--- config.mk ---
export PLATFORM = asap7
export DESIGN_NAME = led_stream_receiver
export DESIGN_NICKNAME = d
export VERILOG_FILES = /design/src/rtl/led_stream_receiver_pkg.sv /design/src/rtl/led_stream_receiver_edge_sync.sv /design/src/rtl/led_stream_receiver.sv
export SDC_FILE = /design/constraint.sdc
export NUM_CORES = 1
export LEC_CHECK = 0
export BUFFER_PORTS_ARGS = -buffer_cell BUFx2_ASAP7_75t_R
export CELL_PAD_IN_SITES_DETAIL_PLACEMENT = 1
export CELL_PAD_IN_SITES_GLOBAL_PLACEMENT = 1
export CORE_AREA = 1 1 11.5 16.8
export CORNER = BC
export DETAILED_ROUTE_END_ITERATION = 10
export DIE_AREA = 0 0 12.5 17.8
export GPL_ROUTABILITY_DRIVEN = 1
export PLACE_DENSITY_LB_ADDON = 0.1
export SLEW_MARGIN = 0
export SYNTH_ARGS = -nofsm -noshare
export SYNTH_HDL_FRONTEND = slang
export SYNTH_SLANG_ARGS = --single-unit
--- constraint.sdc ---
# times in ps, capacitances in fF
create_clock -name clk -period 250 [get_ports clk]
set_clock_uncertainty 20 [all_clocks]
set_input_delay 12.5 -clock clk [delete_from_list [all_inputs] [get_ports clk]]
set_output_delay 12.5 -clock clk [all_outputs]
set_load 2 [all_outputs]
--- src/rtl/led_stream_receiver_pkg.sv ---
// rtl/led_stream_receiver_pkg.sv - shared types for the LED stream receiver
// RGB word type is shared with the driver side.
package led_stream_receiver_pkg;

  localparam int LED_BITS = 24;

  typedef logic [LED_BITS-1:0] rgb_t;

  typedef enum logic [1:0] {
    LR_IDLE  = 2'd0,
    LR_SHIFT = 2'd1,
    LR_LATCH = 2'd2
  } lr_state_t;

endpackage

--- src/rtl/led_stream_receiver_edge_sync.sv ---
// rtl/led_stream_receiver_edge_sync.sv - two-flop synchroniser with rising-edge detect
module edge_sync (
  input  logic clk,
  input  logic rst,
  input  logic din,
  output logic sync,
  output logic rise
);

  logic meta;
  logic sync_q;
  logic prev;

  always_ff @(posedge clk or negedge rst) begin
    if (!rst) begin
      meta   <= 1'b0;
      sync_q <= 1'b0;
      prev   <= 1'b0;
    end else begin
      meta   <= din;
      sync_q <= meta;
      prev   <= sync_q;
    end
  end

  assign sync = sync_q;
  assign rise = sync_q & ~prev;

endmodule

--- src/rtl/led_stream_receiver.sv ---
// rtl/led_stream_receiver.sv - decodes the serial LED stream into RGB words and frame events
// Oversamples sclkIn/sdIn with clk; a long clock-idle gap marks the frame latch.
module led_stream_receiver
  import led_stream_receiver_pkg::*;
#(
  parameter int LEDS         = 50,
  parameter int FREQ         = 12_000_000,
  parameter int LATCH_CYCLES = 6000
) (
  input  logic                       clk,
  input  logic                       rst,
  input  logic                       sclkIn,
  input  logic                       sdIn,
  output logic [LED_BITS-1:0]        rgb,
  output logic [$clog2(LEDS)-1:0]    ledIdx,
  output logic                       ledValid,
  output logic                       frameDone,
  output logic [$clog2(LEDS+1)-1:0]  ledCount,
  output logic                       frameErr,
  output logic                       overflow
);

  localparam int IDX_W  = $clog2(LEDS);
  localparam int CNT_W  = $clog2(LEDS + 1);
  localparam int WC_W   = $clog2(LEDS + 2);
  localparam int IDLE_W = $clog2(LATCH_CYCLES + 1);

  localparam logic [WC_W-1:0]   WC_LEDS   = WC_W'(LEDS);
  localparam logic [WC_W-1:0]   WC_MAX    = WC_W'(LEDS + 1);
  localparam logic [IDLE_W-1:0] IDLE_LAST = IDLE_W'(LATCH_CYCLES - 1);
  localparam logic [IDLE_W-1:0] IDLE_MAX  = IDLE_W'(LATCH_CYCLES);
  localparam logic [4:0]        BIT_LAST  = 5'(LED_BITS - 1);
  localparam int                unused_freq_mhz = FREQ / 1_000_000;

  logic sclk_sync;
  logic edge_seen;
  logic d;
  logic sd_rise_unused;

  edge_sync u_sclk_sync (
    .clk  (clk),
    .rst  (rst),
    .din  (sclkIn),
    .sync (sclk_sync),
    .rise (edge_seen)
  );

  // Data uses the same synchroniser depth so it lines up with the edge detect.
  edge_sync u_sd_sync (
    .clk  (clk),
    .rst  (rst),
    .din  (sdIn),
    .sync (d),
    .rise (sd_rise_unused)
  );

  lr_state_t         state;
  rgb_t              shreg;
  logic [4:0]        bit_cnt;
  logic [WC_W-1:0]   word_cnt;
  logic [IDLE_W-1:0] idle_cnt;
  logic              ovf;

  always_ff @(posedge clk or negedge rst) begin
    if (!rst) begin
      state     <= LR_IDLE;
      shreg     <= '0;
      bit_cnt   <= '0;
      word_cnt  <= '0;
      idle_cnt  <= '0;
      ovf       <= 1'b0;
      rgb       <= '0;
      ledIdx    <= '0;
      ledValid  <= 1'b0;
      frameDone <= 1'b0;
      ledCount  <= '0;
      frameErr  <= 1'b0;
      overflow  <= 1'b0;
    end else begin
      ledValid  <= 1'b0;
      frameDone <= 1'b0;
      case (state)
        LR_IDLE: begin
          if (edge_seen) begin
            shreg    <= {shreg[LED_BITS-2:0], d};
            bit_cnt  <= 5'd1;
            idle_cnt <= '0;
            state    <= LR_SHIFT;
          end
        end
        LR_SHIFT: begin
          if (edge_seen) begin
            shreg    <= {shreg[LED_BITS-2:0], d};
            idle_cnt <= '0;
            if (bit_cnt == BIT_LAST) begin
              bit_cnt <= '0;
              rgb     <= {shreg[LED_BITS-2:0], d};
              if (word_cnt < WC_LEDS) begin
                ledValid <= 1'b1;
                ledIdx   <= word_cnt[IDX_W-1:0];
              end else begin
                ovf <= 1'b1;
              end
              if (word_cnt != WC_MAX) word_cnt <= word_cnt + 1'b1;
            end else begin
              bit_cnt <= bit_cnt + 1'b1;
            end
          end else begin
            if (idle_cnt == IDLE_LAST) begin
              state     <= LR_LATCH;
              frameDone <= 1'b1;
              ledCount  <= (word_cnt > WC_LEDS) ? CNT_W'(LEDS) : word_cnt[CNT_W-1:0];
              frameErr  <= (bit_cnt != 5'd0) | ovf;
              overflow  <= ovf;
            end
            if (idle_cnt != IDLE_MAX) idle_cnt <= idle_cnt + 1'b1;
          end
        end
        LR_LATCH: begin
          // Any edge landing here is dropped; the partial word goes with it.
          state    <= LR_IDLE;
          word_cnt <= '0;
          bit_cnt  <= '0;
          ovf      <= 1'b0;
        end
        default: state <= LR_IDLE;
      endcase
    end
  end

endmodule

# Yosys cells after proc, flatten, opt, wreduce, memory -nomap -nowiden
# Index checks and enable logic that the tools add are counted.
# word_totals
ff_bits,95
input_bits,4
output_inout_bits,40
wordCells,84
# classes
addsub,3
magnitude_cmp,2
eq_ne,14
mux,28
bitwise,4
n_reduce_logical,15
# op_table
cell,count
13-bit 2-to-1 mux,3
13-bit one-hot mux with 2 select lines,1
6-bit 2-to-1 mux,4
5-bit 2-to-1 mux,3
5-bit one-hot mux with 3 select lines,1
3-bit AND reduction,5
2-bit inequality test (second input constant),7
13-bit by 1-bit adder with 13-bit output (second input constant),1
13-bit equality test (second input constant),1
13-bit inequality test (second input constant),1
6-bit one-hot mux with 2 select lines,1
4-bit AND reduction,3
1-bit 2-to-1 mux,10
6-bit by 1-bit adder with 6-bit output (second input constant),1
6-bit > comparator (second input constant),1
6-bit less-than comparator (second input constant),1
2-bit 2-to-1 mux,3
6-bit inequality test (second input constant),1
5-bit by 1-bit adder with 5-bit output (second input constant),1
5-bit equality test (second input constant),1
5-bit nonzero test,1
2-bit one-hot mux with 2 select lines,1
2-bit nonzero test,2
3-bit inequality test (second input constant),1
other kinds (10),11

# Longest topological paths before layout
# Gate-level depths: netlist of the first run.
# logic_depth
word_depth,5
ltp_mapped,8
mapped_depth_nobuf,7

# Hierarchy
# Synthesis of the first run repeated with hierarchy kept, for this count alone.
# unflattened
cells_unflattened,435
area_unflattened_um2,67.389
# modules_own_cells
mod,n_inst,cells_per_inst,area_each_um2,seq_area_each_um2
led_stream_receiver,1,421,64.502,34.117
edge_sync,2,7,1.443,1.137

# Worst setup path after synthesis of the first run
# OpenSTA, ideal clock, no wires.
# synth_path
kind,register -> register
startpoint,reg idle_cnt[0]
endpoint,reg idle_cnt[8]
setup_ps,14.5
t_arrival_ps,222.3
t_required_ps,215.5
slack_ps,-6.9
stages_incl_launch_ff,7
path_buffers,0
synth_period_minus_slack_ps,256.9
cell_sequence,DFFASRHQNx1 -> OR4x2 -> OR2x2 -> OR4x1 -> AOI211x1 -> XNOR2x2 -> AND2x4
# synth_between
elab_chain_cells,4
elab_cells_between_ends,7
cone_classes,add/sub: 1; eq/ne: 2; mux: 3; reduce/logical: 1
# synth_lines
item,line_no,source
start: declaration,led_stream_receiver.sv:61,logic [IDLE_W-1:0] idle_cnt;
start signal: assignment,led_stream_receiver.sv:116,if (idle_cnt != IDLE_MAX) idle_cnt <= idle_cnt + 1'b1;
13-bit by 1-bit adder with 13-bit output,led_stream_receiver.sv:116,
13-bit 2-to-1 mux,led_stream_receiver.sv:116,
13-bit 2-to-1 mux,led_stream_receiver.sv:92,if (edge_seen) begin
13-bit one-hot mux with 2 select lines,led_stream_receiver.sv:82,case (state)
# Parallel ways exist; a longest one is shown, timed or not. The select of a mux whose other input is x is not followed.
# A chain may end at the register's enable or synchronous reset.

# Worst setup path after layout of the first run
# layout_path
startpoint,reg state[0]
endpoint,reg rgb[2]
# layout_between
elab_chain_cells,2
# layout_lines
item,line_no,source
start: declaration,led_stream_receiver.sv:57,lr_state_t state;
start signal: assignment,led_stream_receiver.sv:66,state <= LR_IDLE;
start signal: assignment,led_stream_receiver.sv:88,state <= LR_SHIFT;
start signal: assignment,led_stream_receiver.sv:110,state <= LR_LATCH;
2-bit by 1-bit equality test with 1-bit output,led_stream_receiver.sv:82,
3-bit AND reduction (no source line),n/a,
end signal: assignment,led_stream_receiver.sv:97,"rgb <= {shreg[LED_BITS-2:0], d};"
end: declaration,led_stream_receiver.sv:14,"output logic [LED_BITS-1:0] rgb,"
# Every way passes these cells.

==> results.md, run 1 <==
* CTS tree: built
* Routed M2 length at 452 um
* FMAX at between 3000 and 4000 MHz
* Setup violators final at 6
* Vias post-DR at 4219
* TNS Setup at -9.228 ps
* M3 wire len at 662 um
* P_leak at 40.14 nW
* # diodes at 0
* Worst setup slack after layout at -2.954 ps
* Clock tree sinks at 95
* HP Class: input port to async pin
* Max-capacitance violation count at 0
* Top Metal Used: M5
* Power per cell area at 16720 nW/um^2
* Core area at 163.2 sq um
* Die Area at 222.5 sq um
* R2R cell count at 5
* H-tree depth at 3
* Num rows at 58
* Hold Fails Final Rpt at 0
* Worst-Margin Slew at 123.9 ps
* Post-synthesis cell type count at 32
* Final Cell Area at 79.18 sq um
* Critical path depth in cells at 5
* Vias in the first global route at roughly 4300
* CP startpoint: state[0]
* Initial Utilization at 39.03%
* Avg Inst Size Synth at 0.1546 sq um
* PortBufs at 43
* Yosys reg bits at 95
* Failing checks: negative setup slack
* Worst VDD drop at 5.020 mV
* Residual DRC at 0
* WL final at 1201 um
* First-pass GRT wire length at 2014 um
* Clk slew on worst S/H paths at 23 ps
* YS warnings at 1
* Startpoint Class: flop
* CP peak stage delay at 52 ps
* Critical Path RT at 267 ps
* Critical path, cell by cell: INVx1 -> AND2x2 -> AND5x2 -> BUFx24 -> OA21x2
* CP Class: flop to flop
* Status: finished with violations
* Count of buffer and inverter cells on the critical path at 2
* Ratio of cells with drive above 1 in the final layout at 29.88%
* Largest net degree at the start of global routing at 51
* RR Startpoint: state[0]
* Unrepaired setup endpoints after global routing: no
* CP max FO at 50
* CP max-delay cell: DFFASRHQNx1
* GPL Wtd Cong at 0.5078
* Syn-to-layout area delta at 24.31%
* Max Slew Vio Count at 0
* Antenna-violating nets left at 0
* Crit path capture type: flop
* Drt first pass iters at 2
* Post-Syn Area at approximately 64 sq um
* Drt wl/cell at 1.704 um
* CP top delay family: simple AND/OR/NAND/NOR gates
* Slew margin rel. at just over 60%
* Total GRT Usage at 6.981%
* Sequential area share after synthesis at between 50 and 60%
* Data arrival, critical path at approximately 270 ps
* Most frequent cells in the layout: DFFASRHQNx1, TIEHIx1, INVx1
* Mapped Cells at 412
* Worst reg2reg setup slack at -3 ps
* Num CTS Buffers at 9
* I/O pins at 44
* Avg Vias per Cell at 5.984
* Final nets at approximately 600
* CTS root buffer: BUFx4
* DIE WIDTH at between 10 and 15 um
* Post-layout util at 48.52%
* Clk buf depth at 2
* DRT iter0 DRCs at 69
* RR Endpoint: rgb[2]
* Tcrit/Tclk final at 101.2%
* Placed cell areas at roughly 75 sq um
* Min Clock Period, post-route at 253.0 ps
* Chip height at between 15 and 20 um
* Remaining global-route overflow at 0
* M4 routed WL at between 50 and 60 um
* HPWL after DPL at 825.2 um
* Clock latency on the worst-skew pair at 50 ps
## routing by layer
metal,GRT usage [%],up-vias
M7,0,-
M6,0,0
M5,1.806,0
M4,1.909,33
M3,15.46,115
M2,14.72,2469
M1,-,1602
## report_power, final
part           switching (mW)  total, mW  internal (mW)
registers              0.0745      0.635          0.561
logic                   0.174      0.348          0.173
clock network           0.208      0.341          0.133
## worst reg2reg max path: stages, from the launching register on
cell         delay [ps]
DFFASRHQNx1          52
INVx1                16
AND2x2               23
AND5x2               37
BUFx24               24
OA21x2               69
## cells by family after synthesis
group / count (synthesis) / synth area share, %
XOR/XNOR: 4 / 1.007
buffers and inverters: 86 / 7.118
AND/OR/NAND/NOR: 128 / 18.65
other: 1 / 0.06867
AO/OA/AOI/OAI: 98 / 16.62
flip-flops: 95 / 56.53
## cells in the mapped netlist
cell type    count  share of area [%]
AND2x2          11                1.5
AND2x4           1               0.23
AND3x1          31                4.3
AND3x2           4               0.64
AND4x1           2               0.32
AND5x1           5               0.92
AO21x1          15                2.1
AO22x1           1               0.21
AO32x1           4               0.73
AOI211x1         1               0.27
AOI21x1         25                4.6
BUFx2           18                2.1
BUFx3            1               0.14
BUFx6f           2               0.46
DFFASRHQNx1     95                 57
INVx1           65                4.5
NAND2x1         42                5.8
NOR2x1           7               0.96
NOR3x1           1               0.25
OA211x2          7                1.3
OA21x2          33                5.3
OAI21x1         12                2.2
OR2x2            5               0.69
OR3x1            6               0.82
OR3x2            1               0.16
OR3x4            2               0.41
OR4x1            5               0.80
OR4x2            3               0.55
OR5x1            2               0.37
TIEHIx1          1              0.069
XNOR2x2          2               0.50
XOR2x2           2               0.50
## sequential cells by signal (all words and copies together) (netlist names), 2 cells and up
signal,cells
shreg,23
rgb,24
idle_cnt,13
ledCount,6
bit_cnt,5
word_cnt,6
state,2
ledIdx,6
## cell type report
| class | count | area [sq um] |
|---|---|---|
| clock buffer | 11 | 1.225 |
| tap | 116 | 3.383 |
| fill | 1069 | 84.02 |
| clock inverter | 5 | 0.8748 |
| multi-input combinational | 230 | 23.28 |
| tie | 95 | 4.155 |
| sequential | 95 | 36.01 |
| timing repair buffer | 88 | 7.407 |
| inverter | 65 | 2.843 |
## how the worst max path moves through the flow
stage,to
3_5_place_dp,idle_cnt[8]
3_3_place_gp,idle_cnt[8]
4_1_cts,idle_cnt[8]
6_report,rgb[2]
5_1_grt,rgb[2]
2_1_floorplan,idle_cnt[8]
## what timing repair did
item                                    4_1_cts  5_1_grt
hold buffers                                 17        0
setup buffers                                 1        3
gates resized for setup                       0        1
pin swaps                                     1        0
endpoints found under the setup margin        1       17
endpoints found under the hold margin        32        0
## per-stage QoR
stage | hold slack, ps | total power, mW | setup slack [ps] | cells
after floorplan | -24.40 | 0.8837 | -2.369 | 506
after global placement | -6.415 | 0.9788 | 4.790 | 668
after detailed placement | -6.375 | 0.9865 | 1.081 | 668
after CTS | 2.062 | 1.327 | 7.292 | 702
after global routing | 2.429 | 1.375 | 0.4691 | 705
final | 0.7464 | 1.324 | -2.954 | 705
(Power assumes the default switching activity.)
==> inputs of run 2 (changes only) <==
--- a/config.mk
+++ b/config.mk
@@ -8,10 +8,10 @@
 export BUFFER_PORTS_ARGS = -buffer_cell BUFx2_ASAP7_75t_R
 export CELL_PAD_IN_SITES_DETAIL_PLACEMENT = 1
 export CELL_PAD_IN_SITES_GLOBAL_PLACEMENT = 1
-export CORE_AREA = 1 1 11.5 16.8
+export CORE_AREA = 1 1 13.8 14
 export CORNER = BC
 export DETAILED_ROUTE_END_ITERATION = 10
-export DIE_AREA = 0 0 12.5 17.8
+export DIE_AREA = 0 0 14.8 15
 export GPL_ROUTABILITY_DRIVEN = 1
 export PLACE_DENSITY_LB_ADDON = 0.1
 export SLEW_MARGIN = 0
==> run 2 against run 1 <==
The flow now finishes without violations. Routed wire length about the same. Hold slack improved by 3.6 ps. First-iteration DRC count grew 23%. Utilization down 0.29 points. Die area down 0.22%. Via count decreased by 1.5%. Register-to-register slack improved by 7 ps. Global-route usage hardly changed. Count of clock-buffer cells in the layout rose by 1. Combinational power rose by 2%. Clock power down 8.8%. Largest cell class unchanged. Highest routed layer unchanged.
==> results.md, run 2 (synthesis results as in run 1) <==
* Status: finished clean (was finished with violations)
* Core area at 161.7 sq um (was 163.2 sq um)
* Unrepaired setup endpoints after global routing: no (unchanged)
* Vias post-DR at 4157 (was 4219)
* Largest Register: rgb (unchanged)
* Setup violators final at 0 (was 6)
* Chip height at 15 um (was 17.80 um)
* Crit path capture type: flop (unchanged)
* Sw Ratio at 33.80% (was 34.49%)
* GPL Wtd Cong at 0.5390 (was 0.5078)
* Reg power frac at 48.7% (was 48.0%)
* CP max FO at 7 (was 50)
* Clk buf depth at 2 (unchanged)
* Post-layout util at 48.22% (was 48.52%)
* M3 wire len at 622 um (was 662 um)
* Residual DRC at 0 (unchanged)
* I/O pins at 44 (unchanged)
* Antenna-violating nets left at 0 (unchanged)
* Min Clock Period, post-route at 246.2 ps (was 253.0 ps)
* DRT iter0 DRCs at 85 (was 69)
* Syn-to-layout area delta at 22.43% (was 24.31%)
* Largest net degree at the start of global routing at 49 (was 51)
* Ratio of cells with drive above 1 in the final layout at 29.95% (was 29.88%)
* # diodes at 0 (unchanged)
* CP max-delay cell: DFFASRHQNx1 (unchanged)
* Avg Vias per Cell at 6.069 (was 5.984)
* Total power at 1.297 mW (was 1.324 mW)
* Post_cts resized at 0 (unchanged)
* Dpl cells at 652 (was 668)
* Max-capacitance violation count at 0 (unchanged)
* Clock tree sinks at 95 (unchanged)
* Most frequent cells in the layout: DFFASRHQNx1, TIEHIx1, INVx1 (unchanged)
* H-tree depth at 3 (unchanged)
* Initial Utilization at 39.39% (was 39.03%)
* Drt wl/cell at 1.755 um (was 1.704 um)
* WL final at 1202 um (was 1201 um)
* First-pass GRT wire length at 1986 um (was 2014 um)
* Tcrit/Tclk final at 98.48% (was 101.2%)
* Routed M2 length at 489 um (was 452 um)
* FF/Latch Area at 36.01 sq um (unchanged)
* Fillers at 1085 (was 1069)
* Drt first pass iters at 3 (was 2)
* Num CTS Buffers at 9 (unchanged)
* Slew margin rel. at 59.23% (was 61.29%)
* HPWL after DPL at 832.1 um (was 825.2 um)
* CP Class: flop to flop (unchanged)
* FMAX at 4062 MHz (was 3953 MHz)
* Power Internal at 0.8589 mW (was 0.8674 mW)
* Num rows at 47 (was 58)
* Non-filler cells, final at 685 (was 705)
* Startpoint Class: flop (unchanged)
* Clk slew on worst S/H paths at 21 ps (was 23 ps)
* CP peak stage delay at 47 ps (was 52 ps)
* CTS tree: built (unchanged)
* Remaining global-route overflow at 0 (unchanged)
* Clk pwr share at 23.9% (was 25.8%)
* DIE WIDTH at 14.80 um (was 12.50 um)
* Worst VDD drop at 3.539 mV (was 5.020 mV)
* HP Class: input port to async pin (unchanged)
* PortBufs at 43 (unchanged)
* Worst-Margin Slew at 130.5 ps (was 123.9 ps)
* CTS root buffer: BUFx4 (unchanged)
* Clock latency on the worst-skew pair at 49 ps (was 50 ps)
* Count of buffer and inverter cells on the critical path at 0 (was 2)
* M4 routed WL at 57 um (was 55 um)
* Hold Fails Final Rpt at 0 (unchanged)
* Critical path, cell by cell: OR4x2 -> OR2x2 -> OR4x1 -> AOI211x1 -> XNOR2x2 -> AND2x4 (was INVx1 -> AND2x2 -> AND5x2 -> BUFx24 -> OA21x2)
* Biggest regs: rgb x24, shreg x23, idle_cnt x13 (unchanged)
* CP top delay family: simple AND/OR/NAND/NOR gates (unchanged)
* Max reg flops at 24 (unchanged)
* Die Area at 222.0 sq um (was 222.5 sq um)
* Comb power frac at 27.3% (was 26.3%)
* Final nets at 591 (was 588)
* Max Slew Vio Count at 0 (unchanged)
* Vias in the first global route at 4156 (was 4301)
* Critical Path RT at 267 ps (about the same)
* Data arrival, critical path at 263 ps (was 269 ps)
* NetSw at 0.4385 mW (was 0.4567 mW)
* Total GRT Usage at 6.977% (was 6.981%)
* Area occupied by multi-input gates at 23.11 sq um (was 23.28 sq um)
* P_leak at 40.20 nW (was 40.14 nW)
* Power per cell area at 16640 nW/um^2 (was 16720 nW/um^2)
==> run 2: cell type report <==
type	count	share of cell area [%]
sequential	95	46.18
multi-input combinational	230	29.63
timing repair buffer	91	9.815
tie	95	5.328
inverter	65	3.646
tap	94	3.515
clock buffer	12	1.589
clock inverter	3	0.2991
==> run 2: repair_timing <==
item                      4_1_cts  5_1_grt
hold endpoints to repair       36        0
hold buffers                   18        0
setup buffers                   0        0
==> run 2: worst paths after layout <==
path,from,to,slack [ps],depth (start not counted)
worst min register to register,u_sclk_sync.meta,u_sclk_sync.sync,11,1
worst max register to register,idle_cnt[2],idle_cnt[8],4,6
min in group clk,u_sclk_sync.meta,u_sclk_sync.sync,11,1
worst min-delay path,rst,rgb[15],4,6
worst max-delay path,idle_cnt[2],idle_cnt[8],4,6
max in group asynchronous,rst,ledCount[3],157,6
==> run 2: tightest hold or removal path: cells and delay by family <==
kind	cells	cell delay (ps)
buffers and inverters	6	84
==> run 2: through the flow <==
step | setup TNS, ps | setup slack, ps | area, sq um | hold slack (ps)
global route | 0 | 0.4209 | 77.99 | 3.834
finish | 0 | 3.799 | 77.99 | 4.315
global placement | 0 | 13.63 | 75.20 | -6.418
detailed placement | 0 | 7.876 | 75.20 | -6.350
floorplan | -2.369 | -2.369 | 67.81 | -24.40
CTS | 0 | 4.857 | 77.99 | 4.051
==> run 2: layer usage <==
layer  part of all wire (%)  GRT usage [%]
M5                      2.7          2.322
M7                        0              0
M4                      4.7          1.614
M3                       52          14.49
M2                       41          15.63
M6                        0              0
==> run 2: power groups by stage <==
stage | sequential, mW | clock (mW) | combinational [mW]
after floorplan | 0.645 | 0 | 0.239
after global placement | 0.646 | 0 | 0.345
after detailed placement | 0.647 | 0 | 0.350
after CTS | 0.633 | 0.316 | 0.358
after global routing | 0.638 | 0.331 | 0.376
final | 0.632 | 0.311 | 0.355
